--- config.mk ---
export PLATFORM = asap7
export DESIGN_NAME = mul_addtree_pipe
export DESIGN_NICKNAME = d
export VERILOG_FILES = /design/src/rtl/mul_addtree_pipe.sv
export SDC_FILE = /design/constraint.sdc
export NUM_CORES = 1
export LEC_CHECK = 0
export ABC_CLOCK_PERIOD_IN_PS = 222
export BUFFER_PORTS_ARGS = -buffer_cell BUFx2_ASAP7_75t_R
export CORE_AREA = 1 1 10.4 10.6
export CORNER = BC
export CTS_CLUSTER_SIZE = 28
export DETAILED_ROUTE_END_ITERATION = 8
export DIE_AREA = 0 0 11.4 11.6
export PLACE_DENSITY = 0.64
export SETUP_SLACK_MARGIN = 50.0
export SLEW_MARGIN = 20
export SYNTH_ARGS = -nofsm -noshare
export SYNTH_HDL_FRONTEND = slang
export SYNTH_SLANG_ARGS = --single-unit
--- constraint.sdc ---
# times in ps, capacitances in fF
create_clock -name clk -period 222 [get_ports clk]
set_clock_uncertainty 5 [all_clocks]
set_input_delay 33.3 -clock clk [delete_from_list [all_inputs] [get_ports clk]]
set_output_delay 33.3 -clock clk [all_outputs]
set_load 10 [all_outputs]
--- src/rtl/mul_addtree_pipe.sv ---
// rtl/mul_addtree_pipe.sv - pipelined WIDTH x WIDTH multiplier with registered partial products and adder tree
// Optional two's complement operation is selected by defining MUL_ADDTREE_SIGNED_EN.
module mul_addtree_pipe #(
   parameter int WIDTH = 4,
   localparam int LEVELS = $clog2(WIDTH)
) (
   input  logic               clk,
   input  logic               rst,
   input  logic               flush,
   input  logic               in_valid,
   output logic               in_ready,
   input  logic [WIDTH-1:0]   mul_a,
   input  logic [WIDTH-1:0]   mul_b,
   output logic               out_valid,
   input  logic               out_ready,
   output logic [2*WIDTH-1:0] mul_out,
   output logic               busy
);

   localparam int PW    = 2 * WIDTH;
   localparam int NODES = 2 * WIDTH - 1;

   logic [PW-1:0]   a_ext;
   logic [PW-1:0]   pp   [WIDTH];
   logic [PW-1:0]   node [NODES];
   logic [LEVELS:0] vld;
   logic            adv;

   // Tree levels are packed back to back: level l starts where the wider levels end.
   function automatic int base(input int l);
      return 2 * WIDTH - 2 * (WIDTH >> l);
   endfunction

`ifdef MUL_ADDTREE_SIGNED_EN
   assign a_ext = {{WIDTH{mul_a[WIDTH-1]}}, mul_a};
`else
   assign a_ext = {{WIDTH{1'b0}}, mul_a};
`endif

   always_comb begin
      for (int i = 0; i < WIDTH; i++) begin
         pp[i] = mul_b[i] ? (a_ext << i) : '0;
      end
`ifdef MUL_ADDTREE_SIGNED_EN
      // The multiplier MSB carries negative weight in two's complement.
      pp[WIDTH-1] = '0 - pp[WIDTH-1];
`endif
   end

   assign adv       = !vld[LEVELS] | out_ready;
   assign in_ready  = adv;
   assign out_valid = vld[LEVELS];
   assign mul_out   = node[NODES-1];
   assign busy      = |vld;

   // Data registers only load behind a valid bit, so mul_out keeps the last product across bubbles.
   always_ff @(posedge clk or posedge rst) begin
      if (rst) begin
         vld <= '0;
         for (int n = 0; n < NODES; n++) begin
            node[n] <= '0;
         end
      end else if (flush) begin
         vld <= '0;
      end else if (adv) begin
         vld <= {vld[LEVELS-1:0], in_valid};
         if (in_valid) begin
            for (int i = 0; i < WIDTH; i++) begin
               node[i] <= pp[i];
            end
         end
         for (int l = 1; l <= LEVELS; l++) begin
            if (vld[l-1]) begin
               for (int j = 0; j < (WIDTH >> l); j++) begin
                  node[base(l) + j] <= node[base(l-1) + 2*j] + node[base(l-1) + 2*j + 1];
               end
            end
         end
      end
   end

endmodule

==> impl_metrics.yaml, run 1 <==
outcome:
  status: "finished clean"
routing:
  firstDrtPassIters: 2
  final_antenna_net_count: 0
  remaining_drc_errors: 0
  wl_per_cell_microns: 1.38
  vias_per_cell: 5.27
  drt_wl_total_microns: 471
  drtIter0Drc: 31
  vias: 1804
setup_path:
  worstSetupStartpointType: "flip-flop"
  cp.arrival_ps: 215
  crit_fanout: 3
  critPathKind: "flip-flop to flip-flop"
  crit_path_end_kind: "flip-flop"
  cp.required_ps: 243
power_and_ir_drop:
  leakage_nw: 18.7
  p_per_area_nw_per_um2: 23600
  peakVddDrop_mv: 6.85
floorplanning:
  die_area_sq_um: 132
  placeableCoreArea_sq_um: 88.3
  ios: 24
  rows: 35
  die_h_microns: 11.6
  die_x_microns: 11.4
  floorplan.initialDensity_pct: 33.8
timing:
  hold_ws_ps: 9.40
  slew_violations: 0
  slew_headroom_pct: 68.0
  final.setup.tns_ps: 0
  period_share_pct: 87.2
  fmax_ghz: 5.17
  hold_viol_final: 0
  grt_setup_unrepaired: "true"
  setup_viol: 0
  layout_min_cycle_time_ps: 194
  worst_pin_slew_ps: 102
global_route:
  grt_pass1_vias: 1734
  track_usage_pct: 4.45
  grt-ovfl-total: 0
  grt_max_degree: 40
  grt_pass1_wl_microns: 767
cts:
  cts_max_path_buffers: 2
  cts_tree: "built"
  clk_latency_ps: 39
  holdBufCountCts: 0
  cts_sinks: 39
  numCtsBuffers: 5
  path_clk_slew_ps: 24
  root_buffer: "BUFx2"
  cts_max_level: 2
layout:
  final_cell_mix: "39 x DFFASRHQNx1, 39 x TIEHIx1, 30 x INVx1"
  design.final.nets: 289
  final_util_pct: 42.1
  area_delta_synth_final_pct: 24.5
  num_antenna_cells: 0
  drive_gt1_share_pct: 34.6
  fin_cells: 342
run:
  cap_violations: 0
logic_synthesis:
  yosys.area.top_type: "DFFASRHQNx1"
  syn_area_sq_um: 29.8
  synth_top_cell_area_share_pct: 49.6
  synth.area.top_cells: "DFFASRHQNx1 50%, AND3x1 5.0%, AO21x1 5.0%, INVx1 4.8%, OA21x2 4.4%"
  ys_seq_area_share_pct: 49.6
  ys_types: 30
  synth_warnings: 1
  synthCells: 197
  syn_avg_cell_area_sq_um: 0.151
  synth_seq_cells: 39
place:
  placed_cells: 315
  port_buffers: 23
  dp_hpwl_microns: 336
  place_congestion: 0.535
worst_hold_path:
  hp-class: "input pin to async pin"
## cell families after synthesis
family | Yosys count | synth area share [%]
AOI/OAI and AO/OA | 44 | 15.7
xor gates and xnor gates | 8 | 4.30
adders and majority gates | 7 | 4.30
buffers and inverters | 48 | 9.58
DFF | 39 | 49.6
other | 1 | 0.147
and+or+nand+nor | 50 | 16.4
## cell usage after synthesis
cell and number:
DFFASRHQNx1 39, INVx1 33, AND3x1 17, AO21x1 17
OA21x2 13, NAND2x1 11, BUFx2 9, AND2x2 7
OAI21x1 7, FAx1 5, OR3x1 5, BUFx3 4
XNOR2x2 4, XOR2x2 4, AOI21x1 3, NOR2x1 3
MAJx2 2, NOR3x1 2, AO31x2 1, AOI211x1 1
BUFx12f 1, BUFx6f 1, NAND2x2 1, NOR2x2 1
NOR3x2 1, OA211x2 1, OA222x2 1, OR3x2 1
OR3x4 1, TIEHIx1 1
## worst paths after layout
check / from / end / slack (ps) / cells after the start
setup / recovery: node[18] / mul_out[6] / 28 / 6
hold / removal: rst / mul_out[1] / 9 / 3
setup reg to reg: node[18] / mul_out[6] / 28 / 6
hold reg to reg: node[15] / node[15] / 38 / 1
max in group asynchronous: rst / node[30] / 170 / 3
min in group clk: mul_b[3] / node[28] / 11 / 3
## critical path: stages (launching register included)
cell and delay, ps:
DFFASRHQNx1 48, NOR2x1 18, FAx1 28, MAJx2 23, MAJx2 20, XOR2x2 25
OA21x2 14
## what timing repair did
item | in CTS | in global routing
gates cloned | 0 | 2
pin swaps | 6 | 5
setup buffers | 11 | 6
endpoints found under the setup margin | 20 | 36
gates resized for setup | 10 | 10
## layer usage
metal  GRT usage [%]  wire [microns]
M2              9.92             185
M3              8.77             234
M4              2.01              44
M5              1.06               7
M6                 0               0
M7                 0               0
## cell type report
class,instances,area (sq um)
tap,70,2.04
sequential,39,14.8
fill,444,51.1
inverter,33,1.49
timing repair buffer,43,3.85
multi-input combinational,110,12.5
tie,39,1.71
clock buffer,8,0.787
## registers in the layout, summed over array words and instances, names as in the netlist
register and cells:
node 28, mul_out 8, vld 3
## power breakdown
group          internal (mW)  total (mW)  leakage (nW)  switching (mW)
Combinational          0.177       0.388          13.7           0.211
Clock                 0.0765       0.159         0.565          0.0822
Sequential             0.291       0.331          4.43          0.0404
Total                  0.544       0.878          18.7           0.334
## stage by stage
stage	worst slack, ps	area (sq um)	power, mW
2_1_floorplan	28.2	31.5	0.679
3_3_place_gp	24.9	34.0	0.699
3_5_place_dp	23.2	34.0	0.702
4_1_cts	31.1	36.0	0.874
5_1_grt	22.9	37.1	0.909
6_report	28.4	37.1	0.878
No activity file was read; power rests on OpenSTA's default activity.
==> inputs of run 2 (changes only) <==
Settings changed: CELL_PAD_IN_SITES_DETAIL_PLACEMENT set to 0, CELL_PAD_IN_SITES_GLOBAL_PLACEMENT set to 1, CTS_BUF_LIST set to BUFx4_ASAP7_75t_R BUFx8_ASAP7_75t_R, PLACE_DENSITY 0.64 to 0.73.
==> run 2 against run 1 <==
Against the previous run: combinational power hardly changed; total power up 0.12%; critical path type unchanged; largest power group unchanged; sequential share of layout area increased by 0.55 points; register-to-register slack improved by 6 ps; highest routed layer unchanged; hold slack better by 0.39 ps.
==> impl_metrics.yaml, run 2 (synthesis gave the netlist of run 1 again) <==
place:
  pre_cts_ws_ps: 22.9
  port_buffers: 23
  dp_hpwl_microns: 321
  place_congestion: 0.527
  placed_cells: 315
power_and_ir_drop:
  peakVddDrop_mv: 5.60
  leakage_nw: 18.1
  p_per_area_nw_per_um2: 24000
routing:
  vias_per_cell: 5.18
  remaining_drc_errors: 0
  route.m4.wl_microns: 34
  drt_wl_total_microns: 432
  wl_per_cell_microns: 1.27
  vias: 1768
  firstDrtPassIters: 2
  drt-m2-wl_microns: 193
  final_antenna_net_count: 0
  m3_wirelength_microns: 196
  drtIter0Drc: 11
cts:
  root_buffer: "BUFx4"
  clk_latency_ps: 41
  holdBufCountCts: 0
  cts_max_path_buffers: 2
  numCtsBuffers: 5
  path_clk_slew_ps: 17
  cts_sinks: 39
  cts_tree: "built"
  cts_max_level: 2
floorplanning:
  die_area_sq_um: 132
  die_x_microns: 11.4
  ios: 24
  floorplan.initialDensity_pct: 33.8
  die_h_microns: 11.6
  rows: 35
  placeableCoreArea_sq_um: 88.3
setup_path:
  reg2reg_depth: 6
  cpMostUsedCell: "MAJx2"
  crit_start: "node[18]"
  cp_top_family: "adder cells"
  crit_chain: "NOR2x1 > FAx1 > MAJx2 > MAJx2 > XOR2x2 > OA21x2"
  r2r_end: "mul_out[6]"
  critPathKind: "flip-flop to flip-flop"
  crit_path_end_kind: "flip-flop"
  crit_fanout: 3
  r2r_slack_ps: 34
  worstSetupStartpointType: "flip-flop"
  crit_buf_inv: 0
  cp.arrival_ps: 214
  critical-path-slowest-cell: "DFFASRHQNx1"
  cp.required_ps: 248
  slowest_delay_ps: 47
  r2r_start: "node[18]"
timing:
  layout_min_cycle_time_ps: 188
  hold_viol_final: 0
  fmax_ghz: 5.33
  final.setup.tns_ps: 0
  setup_viol: 0
  slew_headroom_pct: 70.8
  worst_pin_slew_ps: 93.4
  grt_setup_unrepaired: "true"
  period_share_pct: 84.5
  timing.final.ws_setup_ps: 34.3
  slew_violations: 0
layout:
  design.final.nets: 288
  drive_gt1_share_pct: 33.9
  final_util_pct: 41.5
  area_delta_synth_final_pct: 22.8
  final_cell_mix: "39 x DFFASRHQNx1, 39 x TIEHIx1, 30 x INVx1"
  num_antenna_cells: 0
  regArea_sq_um: 14.8
  largest-register: "node"
  fin_cells: 341
  fill_cells: 462
  largest_register_ffs: 28
  multiInputGateArea_sq_um: 12.1
outcome:
  status: "finished clean"
global_route:
  grt-ovfl-total: 0
  grt_max_degree: 40
  track_usage_pct: 4.36
  grt_pass1_vias: 1674
  grt_pass1_wl_microns: 760
run:
  cap_violations: 0
worst_hold_path:
  hold_start: "mul_b[3]"
  hp-class: "input pin to flip-flop"
  hold_end: "node[27]"
  hold_depth: 3
[run 2: what timing repair did]
action                                  CTS  global route
endpoints found under the setup margin   19            30
gates cloned                              0             0
resized for setup                        14             1
setup buffers                            12             6
pin swaps                                 7             3
hold endpoints to repair                  0             0
[run 2: worst max path at each step]
| stage | to | slack (ps) | cells past startpoint |
|---|---|---|---|
| after floorplan | mul_out[6] | 28 | 6 |
| after global placement | mul_out[6] | 25 | 6 |
| after detailed placement | mul_out[6] | 23 | 6 |
| after CTS | mul_out[6] | 31 | 6 |
| after global routing | mul_out[6] | 29 | 6 |
| final | mul_out[6] | 34 | 6 |
[run 2: tightest hold or removal path, stage by stage]
cell and delay (ps):
BUFx2 13, AND3x1 11, AO21x1 12
[run 2: routing by layer]
layer / track usage (%) / share of wire (%)
M3: 7.83 / 45
M4: 1.92 / 7.9
M7: 0 / 0
M5: 1.06 / 1.9
M6: 0 / 0
M2: 10.7 / 45
[run 2: area by class of cell]
class,count,area share [%]
tie cells,39,4.66
multi-input cells,109,33.1
clock inverters,1,0.159
repair buffers,43,10.1
flip-flops and latches,39,40.4
well taps,70,5.57
inverters,33,4.06
clock buffers,7,1.95
[run 2: power by group]
group / internal (mW) / switching, mW
combinational: 0.179 / 0.209
sequential: 0.292 / 0.0386
clock: 0.0766 / 0.0835
[run 2: per-stage QoR]
stage          instance area [sq um]  hold slack [ps]  total power [mW]
3_3_place_gp                    34.0             37.1             0.699
6_report                        36.6             9.79             0.879
4_1_cts                         36.1             9.14             0.874
2_1_floorplan                   31.5             35.6             0.679
3_5_place_dp                    34.0             37.7             0.701
5_1_grt                         36.6             8.51             0.911
==> inputs of run 3 (changes only) <==
Settings changed: ABC_CLOCK_PERIOD_IN_PS 222 to 180.
Clock period 222 ps to 180 ps, I/O delays scaled along.
==> run 3 against run 2 <==
Against the previous run: critical path type unchanged; global-route usage is 0.43 points higher; sequential power rose by 22%; first-iteration DRC count rose by 130%; die area did not move; sequential share of layout area fell by 4.4 points; setup slack got worse by 45 ps; utilization grew 5.0 points; final cell count is 8.8% higher; total power up 40%; the run now ends with setup timing unresolved; maximum frequency decreased by 1.3%; via count increased by 8.5%; clock power up 21%.
==> impl_metrics.yaml, run 3 (synthesis gave the netlist of run 1 again) <==
cts:
  root_buffer: "BUFx4"
  cts_sinks: 39
  path_clk_slew_ps: 18
  cts_tree: "built"
  cts_max_path_buffers: 2
  clk_latency_ps: 43
  cts_max_level: 2
  numCtsBuffers: 5
place:
  place_congestion: 0.518
  placed_cells: 331
  port_buffers: 23
  dp_hpwl_microns: 333
  pre_cts_ws_ps: -9.76
routing:
  remaining_drc_errors: 0
  vias_per_cell: 5.17
  m3_wirelength_microns: 256
  drt_wl_total_microns: 494
  firstDrtPassIters: 2
  drtIter0Drc: 25
  vias: 1919
  highest_layer: "M5"
  drt-m2-wl_microns: 192
  final_antenna_net_count: 0
  wl_per_cell_microns: 1.33
  route.m4.wl_microns: 34
outcome:
  status: "finished, violations left"
  violations: "setup timing"
worst_hold_path:
  hp-class: "input pin to async pin"
setup_path:
  worstSetupStartpointType: "flip-flop"
  critPathKind: "flip-flop to flip-flop"
  crit_path_end_kind: "flip-flop"
  cp.required_ps: 204
  crit_fanout: 3
  cp.arrival_ps: 214
floorplanning:
  placeableCoreArea_sq_um: 88.3
  die_h_microns: 11.6
  die_area_sq_um: 132
  floorplan.initialDensity_pct: 33.8
  ios: 24
  die_x_microns: 11.4
  rows: 35
global_route:
  grt_pass1_wl_microns: 839
  grt-ovfl-total: 0
  grt_max_degree: 40
  track_usage_pct: 4.79
  grt_pass1_vias: 1872
timing:
  grt_setup_unrepaired: "true"
  period_share_pct: 106
  hold_viol_final: 0
  layout_min_cycle_time_ps: 190
  slew_violations: 0
  fmax_ghz: 5.26
  setup_viol: 6
  worst_pin_slew_ps: 104
  hold_ws_ps: 0.617
  final.setup.tns_ps: -16.9
  timing.final.ws_setup_ps: -10.2
  slew_headroom_pct: 67.4
layout:
  final_cell_mix: "39 x DFFASRHQNx1, 39 x TIEHIx1, 35 x BUFx3"
  fin_cells: 371
  area_delta_synth_final_pct: 37.7
  largest_register_ffs: 28
  num_antenna_cells: 0
  multiInputGateArea_sq_um: 12.9
  fill_cells: 465
  design.final.nets: 318
  largest-register: "node"
  regArea_sq_um: 14.8
  drive_gt1_share_pct: 42.5
power_and_ir_drop:
  peakVddDrop_mv: 10.0
  p_per_area_nw_per_um2: 29900
  leakage_nw: 23.1
run:
  cap_violations: 0
-- run 3: cell count changes in the layout (fill, tap and decap cells not counted), sizes merged --
cell	change
BUF	+26
INV	+2
NOR3	+1
OR3	+1
-- run 3: critical path: stages (launching register included) --
cell and delay, ps:
DFFASRHQNx1 46, NOR2x1 17, FAx1 25, MAJx2 25, MAJx2 20, XOR2x2 25, OA21x2 15
-- run 3: what timing repair did --
action,4_1_cts,5_1_grt
hold buffers,0,0
resized for setup,49,10
setup buffers,17,11
setup endpoints to repair,50,50
gates cloned,3,1
pin swaps,20,12
-- run 3: power breakdown --
part / switching, mW / leakage (nW) / internal, mW
combinational: 0.295 / 18.1 / 0.336
clock: 0.117 / 0.544 / 0.0755
sequential: 0.0433 / 4.43 / 0.360
total: 0.456 / 23.1 / 0.771
-- run 3: layer usage --
| metal | vias up | track usage [%] |
|---|---|---|
| M1 | 778 | - |
| M2 | 1061 | 10.2 |
| M3 | 67 | 10.1 |
| M4 | 13 | 1.63 |
| M5 | 0 | 1.46 |
| M6 | 0 | 0 |
| M7 | - | 0 |
-- run 3: final timing paths --
path / from / to / slack, ps / cells after the start
worst max register to register: node[10] / mul_out[6] / -10 / 6
min in group clk: mul_b[1] / node[42] / 1 / 3
worst max-delay path: node[10] / mul_out[6] / -10 / 6
max in group asynchronous: rst / mul_out[4] / 138 / 3
worst min register to register: node[15] / node[15] / 38 / 1
worst min-delay path: rst / mul_out[0] / 0.6 / 3
-- run 3: area by class of cell --
type | count | share of cell area, %
timing repair buffer | 71 | 17.9
clock buffer | 5 | 1.24
clock inverter | 3 | 0.568
tap | 70 | 4.97
tie | 39 | 4.15
multi-input combinational | 111 | 31.4
sequential | 39 | 36.0
inverter | 33 | 3.73
-- run 3: per-stage QoR --
stage                     area (sq um)  total power [mW]  utilization [%]
after CTS                         39.6              1.20             44.9
after global routing              41.1              1.27             46.5
final                             41.1              1.23             46.5
after global placement            35.6             0.895             40.3
after detailed placement          35.6             0.898             40.3
after floorplan                   31.8             0.841                -
